`src/rtl/reg_hazard_scoreboard_pkg.sv`:
```
// Shared scoreboard types and default sizing for the decode-stage hazard scoreboard.
package reg_hazard_scoreboard_pkg;

    localparam int SB_DEF_NUM_REGS    = 32;
    localparam int SB_DEF_ADDR_W      = 5;
    localparam int SB_DEF_CNT_W       = 2;
    localparam int SB_DEF_WB_BYPASS   = 1;
    localparam int SB_DEF_STALL_CNT_W = 16;

    typedef enum logic [1:0] {
        SB_RUN   = 2'd0,
        SB_STALL = 2'd1,
        SB_FLUSH = 2'd2
    } sb_state_e;

endpackage

```
`src/rtl/reg_hazard_scoreboard_pending_counter.sv`:
```
// Per-register count of writes in flight; saturating up/down with a clear that beats both.
module reg_hazard_scoreboard_pending_counter #(
    parameter int CNT_W = 2
) (
    input  logic clk,
    input  logic reset,
    input  logic clr,
    input  logic inc,
    input  logic dec,
    output logic nonzero,
    output logic at_max,
    output logic is_one
);

    logic [CNT_W-1:0] cnt_q, cnt_d;

    assign nonzero = (cnt_q != '0);
    assign at_max  = &cnt_q;
    assign is_one  = (cnt_q == CNT_W'(1));

    // inc and dec together leave the count unchanged
    always_comb begin
        cnt_d = cnt_q;
        if (clr) begin
            cnt_d = '0;
        end else if (inc && !dec && !at_max) begin
            cnt_d = cnt_q + CNT_W'(1);
        end else if (dec && !inc && nonzero) begin
            cnt_d = cnt_q - CNT_W'(1);
        end
    end

    always_ff @(posedge clk) begin
        if (reset) begin
            cnt_q <= '0;
        end else begin
            cnt_q <= cnt_d;
        end
    end

endmodule

```
`src/rtl/reg_hazard_scoreboard.sv`:
```
// Decode-stage RAW/overflow hazard scoreboard with flush handling and stall statistics.
//   state    | meaning
//   SB_RUN   | decode issuing normally
//   SB_STALL | decode held on a RAW or pending-overflow hazard
//   SB_FLUSH | one-cycle squash: counters cleared, WB ignored, decode held
module reg_hazard_scoreboard
    import reg_hazard_scoreboard_pkg::*;
#(
    parameter int NUM_REGS    = SB_DEF_NUM_REGS,
    parameter int ADDR_W      = SB_DEF_ADDR_W,
    parameter int CNT_W       = SB_DEF_CNT_W,
    parameter int WB_BYPASS   = SB_DEF_WB_BYPASS,
    parameter int STALL_CNT_W = SB_DEF_STALL_CNT_W
) (
    input  logic                   clk,
    input  logic                   reset,
    input  logic                   id_valid,
    input  logic [ADDR_W-1:0]      id_rs,
    input  logic [ADDR_W-1:0]      id_rt,
    input  logic                   id_uses_rs,
    input  logic                   id_uses_rt,
    input  logic                   id_reg_write,
    input  logic [ADDR_W-1:0]      id_dest,
    input  logic                   wb_valid,
    input  logic [ADDR_W-1:0]      wb_dest,
    input  logic                   flush,
    output logic                   id_stall,
    output logic                   id_issue,
    output logic [NUM_REGS-1:0]    busy_vec,
    output logic [STALL_CNT_W-1:0] stall_cycles,
    output logic                   sb_error
);

    sb_state_e               state_q, state_d;
    logic [STALL_CNT_W-1:0]  stall_cycles_q, stall_cycles_d;
    logic                    sb_error_q, sb_error_d;
    logic [NUM_REGS-1:0]     nz_vec, one_vec, max_vec, busy_eff;
    logic                    hazard, ovf, in_flush, clr_all, wb_act;

    assign nz_vec[0]  = 1'b0;
    assign one_vec[0] = 1'b0;
    assign max_vec[0] = 1'b0;

    for (genvar r = 1; r < NUM_REGS; r++) begin : g_cnt
        logic inc, dec;
        assign inc = id_issue & id_reg_write & (id_dest == ADDR_W'(r));
        assign dec = wb_act & (wb_dest == ADDR_W'(r)) & nz_vec[r];
        reg_hazard_scoreboard_pending_counter #(.CNT_W(CNT_W)) u_cnt (
            .clk     (clk),
            .reset   (reset),
            .clr     (clr_all),
            .inc     (inc),
            .dec     (dec),
            .nonzero (nz_vec[r]),
            .at_max  (max_vec[r]),
            .is_one  (one_vec[r])
        );
    end

    // a retire of the last outstanding write is visible to decode in the same cycle
    always_comb begin
        busy_eff = nz_vec;
        for (int r = 0; r < NUM_REGS; r++) begin
            if (WB_BYPASS != 0 && wb_valid && wb_dest == ADDR_W'(r) && one_vec[r]) begin
                busy_eff[r] = 1'b0;
            end
        end
    end

    always_comb begin
        in_flush = (state_q == SB_FLUSH);
        clr_all  = flush | in_flush;
        wb_act   = wb_valid & !clr_all & (wb_dest != '0);
        ovf      = id_reg_write & (id_dest != '0) & max_vec[id_dest]
                   & !(wb_valid & (wb_dest == id_dest));
        hazard   = id_valid & ((id_uses_rs & busy_eff[id_rs])
                               | (id_uses_rt & busy_eff[id_rt]) | ovf);
        id_issue = !reset & id_valid & !hazard & !in_flush & !flush;
        id_stall = reset | (id_valid & !id_issue) | in_flush | flush;

        sb_error_d = sb_error_q | (wb_act & !nz_vec[wb_dest]);

        stall_cycles_d = stall_cycles_q;
        if (id_stall && id_valid && !(&stall_cycles_q)) begin
            stall_cycles_d = stall_cycles_q + STALL_CNT_W'(1);
        end

        state_d = state_q;
        case (state_q)
            SB_RUN:   state_d = flush ? SB_FLUSH : (hazard ? SB_STALL : SB_RUN);
            SB_STALL: state_d = flush ? SB_FLUSH : (hazard ? SB_STALL : SB_RUN);
            SB_FLUSH: state_d = flush ? SB_FLUSH : SB_RUN;
            default:  state_d = SB_RUN;
        endcase
    end

    always_ff @(posedge clk) begin
        if (reset) begin
            state_q        <= SB_RUN;
            stall_cycles_q <= '0;
            sb_error_q     <= 1'b0;
        end else begin
            state_q        <= state_d;
            stall_cycles_q <= stall_cycles_d;
            sb_error_q     <= sb_error_d;
        end
    end

    assign busy_vec     = nz_vec;
    assign stall_cycles = stall_cycles_q;
    assign sb_error     = sb_error_q;

endmodule

```
`config.mk`:
```
export PLATFORM = ihp-sg13g2
export DESIGN_NAME = reg_hazard_scoreboard
export DESIGN_NICKNAME = d
export VERILOG_FILES = /design/src/rtl/reg_hazard_scoreboard_pkg.sv /design/src/rtl/reg_hazard_scoreboard_pending_counter.sv /design/src/rtl/reg_hazard_scoreboard.sv
export SDC_FILE = /design/constraint.sdc
export NUM_CORES = 1
export LEC_CHECK = 0
export BUFFER_PORTS_ARGS = -buffer_cell sg13g2_buf_4
export CORE_UTILIZATION = 45
export DETAILED_ROUTE_END_ITERATION = 8
export PLACE_DENSITY = 0.65
export REMOVE_ABC_BUFFERS = 1
export SYNTH_ARGS = -nofsm -noshare
export SYNTH_HDL_FRONTEND = slang
export SYNTH_HIERARCHICAL = 1
export SYNTH_SLANG_ARGS = --single-unit
```
`constraint.sdc`:
```
create_clock -name clk -period 3.2 [get_ports clk]
set_clock_uncertainty 0.1 [all_clocks]
set_input_delay 0.8 -clock clk [delete_from_list [all_inputs] [get_ports clk]]
set_output_delay 0.8 -clock clk [all_outputs]
set_load 0.02 [all_outputs]
```
`ihp-sg13g2_excerpts/config.mk`:
```
# Some lines of ihp-sg13g2/config.mk
# The design's config.mk overrides what is set with ?=.
export DONT_USE_CELLS += \
sg13g2_lgcp_1 \
sg13g2_sighold \
sg13g2_slgcp_1 \
sg13g2_dfrbp_2
export IO_PLACER_V ?= Metal2
export IO_PLACER_H ?= Metal3
export CORE_MARGIN ?= 17.5
export PLACE_DENSITY ?= 0.65
export MIN_ROUTING_LAYER    ?= Metal2
export MAX_ROUTING_LAYER    ?= Metal5
```
`ihp-sg13g2_excerpts/tech.lef`:
```
# Some lines of ihp-sg13g2/lef/sg13g2_tech.lef
LAYER Metal2
  TYPE ROUTING ;
  DIRECTION VERTICAL ;
  PITCH 0.48 ;
  WIDTH 0.20 ;
END Metal2
LAYER Metal3
  TYPE ROUTING ;
  DIRECTION HORIZONTAL ;
  PITCH 0.42 ;
  WIDTH 0.20 ;
END Metal3
LAYER Metal4
  TYPE ROUTING ;
  DIRECTION VERTICAL ;
  PITCH 0.48 ;
  WIDTH 0.20 ;
END Metal4
LAYER Metal5
  TYPE ROUTING ;
  DIRECTION HORIZONTAL ;
  PITCH 0.42 ;
  WIDTH 0.20 ;
END Metal5
# Some lines of ihp-sg13g2/lef/sg13g2_stdcell.lef
SITE CoreSite
  CLASS CORE ;
  SIZE 0.48 BY 3.78 ;
END CoreSite
```
`ihp-sg13g2_excerpts/setRC.tcl`:
```
# Some lines of ihp-sg13g2/setRC.tcl
# Resistance in kohm and capacitance in pF, per um of wire. Final timing uses extracted values instead.
set_layer_rc -layer Metal2 -resistance 2.53519E-03 -capacitance 1.69121E-04
set_layer_rc -layer Metal3 -resistance 1.54329E-03 -capacitance 1.82832E-04
set_layer_rc -layer Metal4 -resistance 6.31424E-04 -capacitance 1.66454E-04
set_layer_rc -layer Metal5 -resistance 6.84051E-04 -capacitance 8.57431E-05
set_wire_rc -signal -resistance 2.07259E-03 -capacitance 1.73072E-04
set_wire_rc -clock -resistance 2.48603E-03 -capacitance 1.44812E-04
```
`ihp-sg13g2_excerpts/cells.lib`:
```
/* Excerpt of the cell library that the flow read, with its values unchanged. It holds, for a
   selection of cell families, the type with the most instances after synthesis of run 1. It also
   covers part of the worst setup path after synthesis of run 1. Some of that path's arcs have their
   delay table, in full. Of an arc's conditions, only those that set its delay on the path are kept.
   Further tables are examples, with their first few index points only. Other cells, attributes and
   tables are omitted. */
/* ihp-sg13g2/lib/sg13g2_stdcell_typ_1p20V_25C.lib */
library (sg13g2_stdcell_typ_1p20V_25C) {
  delay_model : table_lookup;
  capacitive_load_unit (1,pf);
  leakage_power_unit : "1pW";
  time_unit : "1ns";
  voltage_unit : "1V";
  nom_temperature : 25;
  nom_voltage : 1.2;
  operating_conditions (sg13g2_stdcell_typ_1p20V_25C) {
    process : 1;
    temperature : 25;
    voltage : 1.2;
  }
  lu_table_template (TIMING_DELAY_7x7ds1) {
    variable_1 : input_net_transition;
    variable_2 : total_output_net_capacitance;
  }
  power_lut_template (passive_POWER_7x1ds1) {
    variable_1 : input_transition_time;
  }
  cell (sg13g2_a221oi_1) {
    area : 14.5152;
    pin (Y) {
      direction : "output";
      function : "!((A1*A2)+(B1*B2)+C1)";
      timing () {
        related_pin : "B1";
        timing_sense : negative_unate;
        timing_type : combinational;
        when : "(A1 * !A2 * B2 * !C1)";
        cell_rise (TIMING_DELAY_7x7ds1) {
          index_1 ("0.0186, 0.0966, 0.174, 0.3294, 0.6408, 1.263, 2.5074");
          index_2 ("0.001, 0.0234, 0.039, 0.0648, 0.108, 0.18, 0.3");
          values ( \
            "0.0954356, 0.296232, 0.433787, 0.660945, 1.04095, 1.67418, 2.72955", \
            "0.122105, 0.32595, 0.464102, 0.691878, 1.0722, 1.70558, 2.76193", \
            "0.141586, 0.351917, 0.490416, 0.718543, 1.0994, 1.73289, 2.78956", \
            "0.169938, 0.40228, 0.54362, 0.772564, 1.15366, 1.78748, 2.84372", \
            "0.207464, 0.48954, 0.64349, 0.881386, 1.26593, 1.90095, 2.95675", \
            "0.254606, 0.618826, 0.801697, 1.06937, 1.4767, 2.12261, 3.17955", \
            "0.323366, 0.80188, 1.03714, 1.36095, 1.83484, 2.5348, 3.6255" \
          );
        }
      }
    }
    pin (A1) {
      direction : "input";
      capacitance : 0.00296655;
    }
    pin (A2) {
      direction : "input";
      capacitance : 0.00300247;
    }
    pin (B1) {
      direction : "input";
      capacitance : 0.00292453;
    }
    pin (B2) {
      direction : "input";
      capacitance : 0.00302059;
    }
    pin (C1) {
      direction : "input";
      capacitance : 0.0028559;
    }
  }
  cell (sg13g2_buf_8) {
    area : 23.5872;
    pin (X) {
      direction : "output";
      function : "A";
      timing () {
        related_pin : "A";
        timing_sense : positive_unate;
        timing_type : combinational;
        cell_rise (TIMING_DELAY_7x7ds1) {
          index_1 ("0.0186, 0.0966, 0.174, 0.3294, 0.6408, 1.263, 2.5074");
          index_2 ("0.001, 0.1872, 0.312, 0.5184, 0.864, 1.44, 2.4");
          values ( \
            "0.0558704, 0.128711, 0.172578, 0.244419, 0.365035, 0.565099, 0.898737", \
            "0.0936785, 0.167695, 0.211413, 0.283443, 0.403843, 0.604508, 0.938082", \
            "0.118276, 0.194256, 0.23788, 0.309986, 0.430223, 0.630608, 0.964049", \
            "0.153844, 0.234287, 0.277558, 0.348997, 0.468887, 0.668695, 1.00243", \
            "0.202884, 0.292883, 0.335451, 0.406911, 0.526009, 0.725633, 1.05896", \
            "0.269509, 0.377137, 0.419155, 0.489546, 0.608051, 0.806617, 1.13888", \
            "0.359444, 0.487487, 0.536873, 0.606497, 0.725066, 0.923544, 1.25452" \
          );
        }
      }
    }
    pin (A) {
      direction : "input";
      capacitance : 0.00856578;
    }
  }
  cell (sg13g2_dfrbpq_1) {
    area : 48.9888;
    cell_leakage_power : 510.516;
    pin (Q) {
      direction : "output";
      function : "IQ";
    }
    pin (CLK) {
      direction : "input";
      capacitance : 0.00276968;
      internal_power () {
        rise_power (passive_POWER_7x1ds1) {
          index_1 ("0.0186, 0.0966");
          values ( \
            "0.0110468, 0.0106605" \
          );
        }
      }
    }
    pin (D) {
      direction : "input";
      capacitance : 0.00141962;
    }
    pin (RESET_B) {
      direction : "input";
      capacitance : 0.00508666;
    }
    ff (IQ,IQN) {
      clear : "RESET_B'";
      clocked_on : "CLK";
      next_state : "D";
    }
  }
  cell (sg13g2_inv_1) {
    area : 5.4432;
    cell_leakage_power : 63.0032;
    pin (Y) {
      direction : "output";
      function : "!(A)";
    }
    pin (A) {
      direction : "input";
      capacitance : 0.00286745;
    }
  }
  cell (sg13g2_nand2_1) {
    area : 7.2576;
    cell_leakage_power : 81.2456;
    pin (Y) {
      direction : "output";
      function : "!(A*B)";
    }
    pin (A) {
      direction : "input";
      capacitance : 0.00288593;
    }
    pin (B) {
      direction : "input";
      capacitance : 0.00297812;
    }
  }
  cell (sg13g2_nor3_1) {
    area : 9.072;
    cell_leakage_power : 95.0841;
    pin (Y) {
      direction : "output";
      function : "!(A+B+C)";
    }
    pin (A) {
      direction : "input";
      capacitance : 0.00301098;
    }
    pin (B) {
      direction : "input";
      capacitance : 0.00302226;
    }
    pin (C) {
      direction : "input";
      capacitance : 0.00289876;
    }
  }
  cell (sg13g2_o21ai_1) {
    area : 9.072;
    cell_leakage_power : 126.64;
    pin (Y) {
      direction : "output";
      function : "!((A1+A2)*B1)";
    }
    pin (A1) {
      direction : "input";
      capacitance : 0.00337155;
    }
    pin (A2) {
      direction : "input";
      capacitance : 0.0033406;
    }
    pin (B1) {
      direction : "input";
      capacitance : 0.00320963;
    }
  }
}
```
# --- Cells and area after synthesis of run 1, for the excerpt's cell types ---
synth_cell_usage:
  columns: ["cell_type", "count", "area_um2"]
  rows:
  - ["inv_1", 82, 446.3]
  - ["dfrbpq_1", 81, 3968.1]
  - ["nor3_1", 80, 725.8]
  - ["o21ai_1", 74, 671.3]
  - ["nand2_1", 71, 515.3]
  - ["a221oi_1", 38, 551.6]
  - ["buf_8", 10, 235.9]
  - ["types not in the excerpt (32)", 598, 6898.8]
  - ["total", 1034, 14013.1]

# --- Worst setup path after synthesis of run 1, arc by arc ---
# OpenSTA, ideal clock, no wires.
synth_launch:
  kind: "input -> output"
  port_arrival_ns: 0.8000
synth_arcs:
  columns: ["cell_type", "arc", "edges", "input_transition_ns", "load_pF", "cell_delay_ns", "out_arrival_ns"]
  rows:
  - ["buf_8", "A -> X", "rise -> rise", 0.0000, 0.0421, 0.0629, 0.8629]
  - ["nor2b_2", "B_N -> Y", "rise -> rise", 0.0335, 0.0181, 0.1364, 0.9993]
  - ["buf_8", "A -> X", "rise -> rise", 0.0926, 0.0284, 0.1026, 1.1019]
  - ["nand4_1", "C -> Y", "rise -> fall", 0.0308, 0.0058, 0.1212, 1.2231]
  - ["a21o_1", "A1 -> X", "fall -> fall", 0.1044, 0.0030, 0.1296, 1.3527]
  - ["a22oi_1", "B2 -> Y", "fall -> rise", 0.0278, 0.0065, 0.0848, 1.4375]
  - ["o21ai_1", "A1 -> Y", "rise -> fall", 0.0959, 0.0029, 0.0819, 1.5193]
  - ["a221oi_1", "B1 -> Y", "fall -> rise", 0.0454, 0.0028, 0.1208, 1.6401]
  - ["a21o_2", "B1 -> X", "rise -> rise", 0.1048, 0.0087, 0.1078, 1.7479]
  - ["buf_8", "A -> X", "rise -> rise", 0.0374, 0.0170, 0.0712, 1.8192]
  - ["and3_1", "A -> X", "rise -> rise", 0.0229, 0.0052, 0.1058, 1.9250]
  - ["nand2b_1", "A_N -> Y", "rise -> rise", 0.0407, 0.0031, 0.0677, 1.9927]
  - ["nand3_1", "C -> Y", "rise -> fall", 0.0421, 0.0200, 0.1811, 2.1738]
synth_capture:
  t_arrival_ns: 2.1738
  t_required_ns: 2.3000
  slack_ns: 0.1262

==> results of run 1 <==
## state kept, by name (all words and copies together), names as in the netlist
name,cells
sb_error,1
g_cnt.u_cnt/cnt_q,62
state_q,2
stall_cycles,16
## area by class of cell
type                       count  area (sq um)
fill                        1732         12700
multi-input combinational    785          8770
sequential                    81          3970
timing repair buffer         318          3350
clock buffer                  17           749
tie                           82           595
inverter                      83           457
clock inverter                15          81.6
## through the flow
| stage | cell area [sq um] | std cells | power [mW] | worst slack [ns] |
|---|---|---|---|---|
| after floorplan | 13800 | 1031 | 1.49 | -0.138 |
| after global placement | 16600 | 1318 | 1.63 | -0.116 |
| after detailed placement | 16600 | 1318 | 1.63 | -0.142 |
| after CTS | 17700 | 1364 | 2.79 | -0.0472 |
| after global routing | 18000 | 1381 | 2.89 | -0.145 |
| final | 18000 | 1381 | 2.79 | -0.102 |
## worst max path at each step
stage | endpoint | cells after the start | slack, ns
CTS | id_stall | 13 | -0.05
floorplan | g_cnt[12].u_cnt/cnt_q[0] | 15 | -0.14
global route | id_stall | 14 | -0.14
detailed placement | id_stall | 14 | -0.14
finish | id_stall | 13 | -0.10
global placement | id_stall | 13 | -0.12
## cells by family after synthesis
family	after synthesis	synth area share
AOI/OAI and AO/OA	184	0.142
xor gates and xnor gates	38	0.0394
buffers and inverters	135	0.0765
DFF	81	0.283
muxes	28	0.0633
other	33	0.0171
and+or+nand+nor	535	0.378
## cells in the mapped netlist, types with 5 or more instances
master,n
a21o_1,11
a21oi_1,22
a221oi_1,38
a22oi_1,36
and2_1,53
and3_1,13
and4_1,34
buf_1,20
buf_2,15
buf_4,7
buf_8,10
dfrbpq_1,81
inv_1,82
mux2_1,9
mux4_1,19
nand2_1,71
nand2b_1,42
nand3_1,31
nand3b_1,5
nand4_1,48
nor2_1,25
nor2b_1,52
nor3_1,80
nor3_2,32
nor4_1,9
o21ai_1,74
or2_1,33
tiehi,32
xnor2_1,34
## cell usage in the layout, fill, tap and decap left out, drive strengths merged, types with 12 or more instances in the layout
cell	n
or2	33
a221oi	38
xnor2	34
nor3	112
a22oi	36
nor2	27
nand4	48
and4	34
buf	335
nand3	31
and2	53
nor2b	53
inv	98
and3	13
mux4	19
nand2	72
a21oi	24
o21ai	74
nand2b	42
dfrbpq	81
a21o	12
tiehi	81
## layer usage
metal   share of wire  routed length (microns)  vias to the layer above  GRT usage
Metal1              -                        -                     4377          -
Metal2           0.49                    17200                     3864      0.251
Metal3           0.45                    16100                      306      0.176
Metal4          0.059                     2100                        7    0.00316
Metal5        0.00051                       18                        -          0
## where the power goes
group / internal, mW / switching, mW
sequential: 1.38 / 0.00282
clock: 0.764 / 0.376
combinational: 0.122 / 0.151
## timing repair
item	4_1_cts	5_1_grt
setup buffers	14	17
pin swaps	22	19
endpoints found under the setup margin	2	2
resized for setup	22	17
==> summary.md, run 1 <==
| Metric | Value |
|---|---|
| Status | complete, but fails checks |
| Violated checks | fanout limit, setup timing |
| First-pass GRT wire length | approximately 55000 microns |
| Flop and latch count out of synthesis | between 80 and 90 |
| Die extent in y | 211 microns |
| Prevailing post-synth register cell | dfrbpq_1 |
| Post-route ant nets | 0 |
| Core area | 30600 sq um |
| Drt pass-1 iters | 5 |
| RD Place Congestion | 0.515 |
| Initial Util | 0.458 |
| Post-Syn Area | 14000 sq um |
| Crit-path max FO | 6 |
| PortBufs | 77 |
| Post-Route WL | 35500 microns |
| Crit Reg-Reg Endpoint | stall_cycles[4] |
| HP Class | flop to flop |
| Slew margin rel. | 0.851 |
| Worst Hold Depth | 1 |
| Clock root buffer | buf_8 |
| Share of the synthesized area in the top cell type | 0.283 |
| Clock tree sinks | 81 |
| Synth area leader | dfrbpq_1 |
| CP Class | input port to output port |
| Mean Syn Cell Area | 13.6 sq um |
| Tapcells | 0 |
| Hold Path Sink | state_q[0] |
| VDD IR max | 0.0125 V |
| Hold_sp | state_q[1] |
| CP bufs+invs | 4 |
| # setup viols final | 1 |
| Fin util | 0.587 |
| Row cnt | 46 |
| First DRT Iteration DRCs | 562 |
| Post-Synthesis Cells | 1034 |
| Clock insertion delay at the later pin of the skew report | 0.32 ns |
| Final Hold Vio Count | 0 |
| Pwr per Cell Area | 155 nW/um^2 |
| Period utilization | 1.03 |
| ANT cells | 0 |
| Slew Viols, Final | 0 |
| Max_cap viols | 0 |
| Vias in the first global route | around 8.4k |
| Depth of the CTS H-tree | 4 |
| Via count | between 8k and 9k |
| Flop2flop setup slack | 0.39 ns |
| LEAKAGE | a little under 900 nW |
| Final setup margin | -0.102 ns |
| CTS tree | built |
| Largest net degree at the start of global routing | 17 |
| # nets final | 1396 |
| Period minus WS final | 3.30 ns |
| Synth area leaders | dfrbpq_1, nor3_1, mux4_1, o21ai_1, a221oi_1 |
| Ports | 79 |
| Die width | 211 microns |
| Nature of the critical path startpoint | input port |
| Share of cells above drive strength 1 | 0.140 |
| R2R depth | 21 |
| WP data required | 2.30 ns |
| Setup TNS | -0.102 ns |
| CP Capture Type | output port |
| Layout area overhead | 28.2% |
| Number of buffers created by CTS | 17 |
| Critical Path AT | 2.40 ns |
| Max Fclk | ~0.30 GHz |
| CTS Hold Bufs | 0 |
| Worst R2R Start | g_cnt[26].u_cnt/cnt_q[0] |
| GRT Residual Overflow | 0 |
| Dpl hpwl | 28200 microns |
| Worst-Margin Slew | 0.374 ns |
| Seq/Total Area, Yosys | 0.283 |
| Max-fanout violation count | 1 |
| Initial antenna violation count | 0 |
| Worst-path cell chain | buf_16 > buf_8 > nor2_2 > buf_4 > nand4_1 > nand4_1 > nand3b_1 > a221oi_1 > a21o_2 > and3_1 > nand2b_1 > nand3_1 > buf_4 |
| Critical Path Start | wb_dest[3] |
| DR WL/cell | around 26 microns |
| Worst path max stage delay | 0.20 ns |
| CP max-delay cell | a221oi_1 |
| Ys Warns | 34 |
| Die ar. | 44700 sq um |
| Vias per cell | 6.19 |
| Unique cell type count in the Yosys netlist | 39 |
| Clock buffer depth | 2 |
| Kind of cell adding the most delay to the critical path | simple AND/OR/NAND/NOR gates |
| Total global-route track usage | 0.106 |
| CTS clk-pin slew, worst paths | around 0.030 ns |
| Hold_ws | 0.174 ns |
| DRC Markers | 0 |
| Unrepaired setup endpoints after global routing | yes |
(Power assumes the default switching activity.)
==> run 2, diff against run 1 <==
==> constraint.sdc (replaced) <==
create_clock -name clk -period 3.2 [get_ports clk]
set_clock_uncertainty 0.1 [all_clocks]
set_input_delay 0.16 -clock clk [delete_from_list [all_inputs] [get_ports clk]]
set_output_delay 0.16 -clock clk [all_outputs]
set_load 0.02 [all_outputs]
==> summary.md, run 2 (same netlist as run 1, synthesis figures left out) <==
| Metric | Value |
|---|---|
| Status | complete, but fails checks |
| Violated checks | fanout limit |
| DRT Metal2 WL | 16500 microns |
| Hold_ws | approximately 0.038 ns |
| Area of the multi-input gates | roughly 8700 sq um |
| Critical Path AT | between 3 and 4 ns |
| Core area | between 30000 and 40000 sq um |
| Clock insertion delay at the later pin of the skew report | between 0.3 and 0.4 ns |
| Period minus WS final | approximately 3 ns |
| Most frequent cells in the layout | inv_1, dfrbpq_1, tiehi |
| FF+latch area | between 3000 and 4000 sq um |
| First-pass GRT wire length | 52400 microns |
| # nets final | 1232 |
| Post-route insts no fill | 1217 |
| Setup WS pre-CTS | about 0.22 ns |
| Max FFs per register | 62 |
| # setup viols final | 0 |
| Via count | approximately 8k |
| Critical Path End | g_cnt[8].u_cnt/cnt_q[0] |
| Clock root buffer | buf_8 |
| Metal3 WL post-DR | 15700 microns |
| ANT cells | 0 |
| Tapcells | 0 |
| Ports | 79 |
| Drt pass-1 iters | 5 |
| Number of buffers created by CTS | 17 |
| WL Metal4 | 1730 microns |
| Final setup margin | 0.189 ns |
| DRC Markers | 0 |
| Critical Path Start | wb_valid |
| Unrepaired setup endpoints after global routing | no |
| Period utilization | 0.941 |
| Vias in the first global route | ~7.8k |
| Flop2flop setup slack | 0.44 ns |
| Worst-Margin Slew | 0.482 ns |
| Layout area overhead | 16.4% |
| WP data required | 3.28 ns |
| Slew Viols, Final | 0 |
| Fillers | 1827 |
| Setup TNS | 0 ns |
| Max-fanout violation count | 1 |
| LEAKAGE | 960 nW |
| Power Total | 2.74 mW |
| Largest Register | g_cnt.u_cnt/cnt_q |
| CP Class | input port to flop |
| Total global-route track usage | 0.101 |
| Die ar. | 44700 sq um |
| Clock tree sinks | 81 |
| GRT Residual Overflow | 0 |
| VDD IR max | about 0.0028 V |
| Row cnt | 46 |
| PortBufs | 77 |
| Slew margin rel. | 0.808 |
| Crit-path max FO | 8 |
| Initial antenna violation count | 0 |
| Largest net degree at the start of global routing | 17 |
| Vias per cell | 6.54 |
| First DRT Iteration DRCs | 559 |
| Post-Route WL | 34000 microns |
| Pwr per Cell Area | 168 nW/um^2 |
| Max Fclk | around 0.33 GHz |
| Share of cells above drive strength 1 | 0.118 |
| Initial Util | 0.458 |
| Clock buffer depth | 2 |
| Worst R2R Start | g_cnt[16].u_cnt/cnt_q[0] |
| Depth of the CTS H-tree | 4 |
| Post-route ant nets | 0 |
| Placed instance count | 1183 |
| RD Place Congestion | 0.502 |
| DR WL/cell | 27.9 microns |
| Die width | 211 microns |
| Max_cap viols | 0 |
| Dpl hpwl | 27200 microns |
| CP Capture Type | flop |
| Crit Reg-Reg Endpoint | g_cnt[8].u_cnt/cnt_q[0] |
| Nature of the critical path startpoint | input port |
| DP Area | 15400 sq um |
| Fin util | 0.533 |
| HP Class | input port to flop |
| Final Hold Vio Count | 0 |
| CTS tree | built |
| R2R depth | 16 |
| CTS clk-pin slew, worst paths | 0.03 ns |
| Design Area, Final | 16300 sq um |
| Die extent in y | 211 microns |
| Most common cell after layout, fill and taps aside | inv_1 |
## run 2: changes by cell type in the layout (fill, tap and decap cells not counted), sizes merged
cell and delta:
dlygate4sd3 +2, buf -166
## run 2: layout make-up
cell class / count / share of cell area
Timing Repair Buffer: 154 / 0.106
Tie cell: 82 / 0.0365
Inverter: 83 / 0.0278
Multi-Input combinational cell: 785 / 0.536
Clock inverter: 15 / 0.00500
Clock buffer: 17 / 0.0459
Sequential cell: 81 / 0.243
## run 2: metal layers
metal	vias up	global-route usage	share of wire
Metal4	8	0.00435	0.051
Metal2	3654	0.239	0.49
Metal5	-	0	0.0015
Metal3	260	0.169	0.46
Metal1	4041	-	-
## run 2: how the worst min path moves through the flow
| stage | startpoint | to | slack (ns) | cells past startpoint |
|---|---|---|---|---|
| 2_1_floorplan | reset | sb_error | 0.11 | 1 |
| 3_3_place_gp | state_q[0] | state_q[1] | 0.15 | 1 |
| 3_5_place_dp | state_q[0] | state_q[1] | 0.16 | 1 |
| 4_1_cts | reset | state_q[1] | 0.02 | 4 |
| 5_1_grt | reset | state_q[1] | 0.01 | 4 |
| 6_report | reset | state_q[1] | 0.04 | 4 |
## run 2: report_power, final
part / switching, mW / internal (mW)
logic: 0.140 / 0.0845
registers: 0.00283 / 1.38
clock network: 0.368 / 0.763
total: 0.512 / 2.22
## run 2: repair_timing
item	in CTS	in global routing
hold endpoints to repair	3	0
gates resized for setup	0	1
endpoints found under the setup margin	0	2
hold buffers	2	0
setup buffers	0	0
## run 2: critical path, stage by stage
cell           delay, ns
dlygate4sd3_1       0.35
buf_4               0.10
and2_1              0.19
buf_2               0.17
nand4_1             0.16
a21o_1              0.17
o21ai_1             0.16
o21ai_1             0.09
a221oi_1            0.18
a21o_2              0.16
nand2_2             0.14
inv_2               0.06
nand2_1             0.15
nor4_1              0.37
nand2b_1            0.17
o21ai_1             0.06
a221oi_1            0.19
nor3_2              0.06
==> run 3, diff against run 2 <==
- ABC_AREA: default -> 1
- CTS_CLUSTER_SIZE: default -> 4
==> summary.md, run 3 <==
| Metric | Value |
|---|---|
| Die ar. | 49400 sq um |
| Max-fanout violation count | 1 |
| Hold_sp | id_valid |
| Row cnt | 49 |
| Grt peak-use layer | Metal2 |
| Vias per cell | 5.54 |
| Crit Reg-Reg Endpoint | g_cnt[11].u_cnt/cnt_q[0] |
| CP Capture Type | flop |
| Unique cell type count in the Yosys netlist | 34 |
| Dpl hpwl | 29700 microns |
| Fillers | about 2.2k |
| HP Class | input port to flop |
| Max Fclk | 0.408 GHz |
| Unrepaired setup endpoints after global routing | no |
| CTS clk-pin slew, worst paths | 0.03 ns |
| Most common cell in the netlist | nand2_1 |
| Flop and latch count out of synthesis | 81 |
| Seq/Total Area, Yosys | 0.252 |
| Clock insertion delay at the later pin of the skew report | approximately 0.32 ns |
| Worst Hold Depth | 5 |
| DR WL/cell | approximately 22 microns |
| Fin util | 0.518 |
| Flop2flop setup slack | 0.75 ns |
| WP data required | 3.28 ns |
| Vias in the first global route | 8613 |
| # setup viols final | 0 |
| Pwr per Cell Area | roughly 150 nW/um^2 |
| Clock tree sinks | 81 |
| Most common cell after layout, fill and taps aside | nand2_1 |
| Synth area leader | dfrbpq_1 |
| Hold Path Sink | stall_cycles[14] |
| Crit-path max FO | 8 |
| Post-route insts no fill | 1593 |
| Depth of the CTS H-tree | 4 |
| Nature of the critical path startpoint | flop |
| DRC Markers | 0 |
| Critical Path AT | approximately 2.5 ns |
| Most frequent cells in the layout | nand2_1, nor2_1, nand3_1 |
| GRT Residual Overflow | 0 |
| Final Hold Vio Count | 0 |
| Worst path max stage delay | ~0.22 ns |
| Synth area leaders | dfrbpq_1, nand2_1, nand2_2, nor2_1, nand3_1 |
| Final setup margin | 0.751 ns |
| # nets final | 1608 |
| Period minus WS final | 2.45 ns |
| Ports | 79 |
| Violated checks | fanout limit |
| Share of cells above drive strength 1 | 0.296 |
| Die width | 222 microns |
| Initial antenna violation count | 0 |
| Worst-Margin Slew | about 0.45 ns |
| Tapcells | 0 |
| Worst-path cell chain | inv_4 > nor2_1 > nand2_1 > nor3_2 > nor2_1 > nand2_2 > nand2_1 > a21oi_1 > nand2b_1 > nand3_1 > nor2b_2 > nor2_2 > nor2b_2 > nand2_2 > nor2b_2 > nand3_1 > buf_1 > nor3_1 > inv_2 > nor2_2 > nand2_2 > nand3_1 > nand2_1 > nor2b_1 |
| Worst R2R Start | g_cnt[18].u_cnt/cnt_q[0] |
| Setup WS pre-CTS | 0.515 ns |
| Setup bufs post-CTS | 0 |
| Slew Viols, Final | 0 |
| Mean Syn Cell Area | between 10 and 15 sq um |
| Largest Register | g_cnt.u_cnt/cnt_q |
| Clock buffer depth | 2 |
| Grt Metal2 use | 0.231 |
| Post-route ant nets | 0 |
| CP max-delay cell | dfrbpq_1 |
| CTS tree | built |
| First DRT Iteration DRCs | between 500 and 600 |
| Post-Synthesis Cells | 1430 |
| Status | complete, but fails checks |
| Placed instance count | 1558 |
| Via count | 8830 |
| Core area | approximately 35000 sq um |
| Max FFs per register | slightly above 60 |
| Layout area overhead | 13.5% |
| Prevailing post-synth register cell | dfrbpq_1 |
| Setup TNS | 0 ns |
| Number of buffers created by CTS | 17 |
| Die extent in y | 222 microns |
| Initial Util | 0.456 |
| Clock root buffer | buf_8 |
| Metal3 usage | 0.165 |
| Max_cap viols | 0 |
| Ys Warns | 34 |
| ANT cells | 0 |
| Post-Syn Area | 15800 sq um |
| Share of the synthesized area in the top cell type | 0.252 |
| LEAKAGE | 1120 nW |
| CP Class | flop to flop |
| Slew margin rel. | 0.821 |
| Largest net degree at the start of global routing | 17 |
| Total global-route track usage | 0.0976 |
| VDD IR max | 0.00361 V |
| PortBufs | 77 |
| WL Metal4 | around 1700 microns |
| Post-Route WL | 35800 microns |
| DRT Metal2 WL | 17600 microns |
| Resize count post-CTS | 0 |
| Most common library cells after synthesis | nand2_1, nor2_1, nand3_1, nand2_2, inv_1 |
| Drt pass-1 iters | 4 |
| R2R depth | 24 |
| RD Place Congestion | between 0.5 and 0.6 |
| First-pass GRT wire length | 55400 microns |
| Metal3 WL post-DR | 16500 microns |
| Metal4 Usage GRT | 0.000356 |
| Period utilization | 0.765 |
| CTS Hold Bufs | 3 |
==> run 3: area by class of cell <==
cell class              instances  area [sq um]  area share
inverters                     229          1630      0.0909
clock inverters                15          81.6     0.00456
multi-input cells            1044          9400       0.525
repair buffers                125          1490      0.0834
tie cells                      82           595      0.0332
flip-flops and latches         81          3970       0.222
clock buffers                  17           749      0.0418
==> run 3: logic make-up (layout without fill, tap and decap cells) <==
family / count (synthesis) / in the layout / share of synthesized area
flip-flops: 81 / 81 / 0.252
XOR/XNOR: 5 / 5 / 0.00460
AO/OA/AOI/OAI: 76 / 76 / 0.0481
AND/OR/NAND/NOR: 963 / 963 / 0.543
buffers and inverters: 272 / 386 / 0.138
other: 33 / 82 / 0.0152
==> run 3: stage by stage <==
| step | cell area, sq um | hold slack (ns) | power [mW] |
|---|---|---|---|
| after CTS | 17900 | 0.123 | 2.75 |
| after detailed placement | 17000 | 0.170 | 1.59 |
| after floorplan | 15600 | 0.113 | 1.49 |
| after global routing | 17900 | 0.126 | 2.83 |
| final | 17900 | 0.149 | 2.73 |
| after global placement | 17000 | 0.158 | 1.59 |
==> run 3: worst max path at each step <==
stage                             start                        to  depth (start not counted)
4_1_cts        g_cnt[18].u_cnt/cnt_q[0]  g_cnt[29].u_cnt/cnt_q[0]                         24
5_1_grt        g_cnt[18].u_cnt/cnt_q[0]  g_cnt[11].u_cnt/cnt_q[0]                         24
6_report       g_cnt[18].u_cnt/cnt_q[0]  g_cnt[11].u_cnt/cnt_q[0]                         24
3_3_place_gp                   wb_valid  g_cnt[11].u_cnt/cnt_q[0]                         25
2_1_floorplan                wb_dest[1]  g_cnt[26].u_cnt/cnt_q[0]                         22
3_5_place_dp                   wb_valid  g_cnt[29].u_cnt/cnt_q[0]                         25
==> run 3: worst max-delay path, delay by kind of cell (launching register included) <==
kind | cells | cell delay, ns
flip-flops | 1 | 0.22
buffers and inverters | 3 | 0.32
AO/OA/AOI/OAI | 1 | 0.10
AND/OR/NAND/NOR | 20 | 1.56
==> run 3: layer usage <==
layer,vias up,part of all wire
Metal4,2,0.048
Metal1,4708,-
Metal2,3864,0.49
Metal5,-,0.00017
Metal3,256,0.46
==> run 3: power breakdown <==
part           internal (mW)  switching, mW  total, mW
logic                 0.0581          0.148      0.206
registers               1.38        0.00329       1.38
clock network          0.764          0.374       1.14
total                   2.20          0.526       2.73
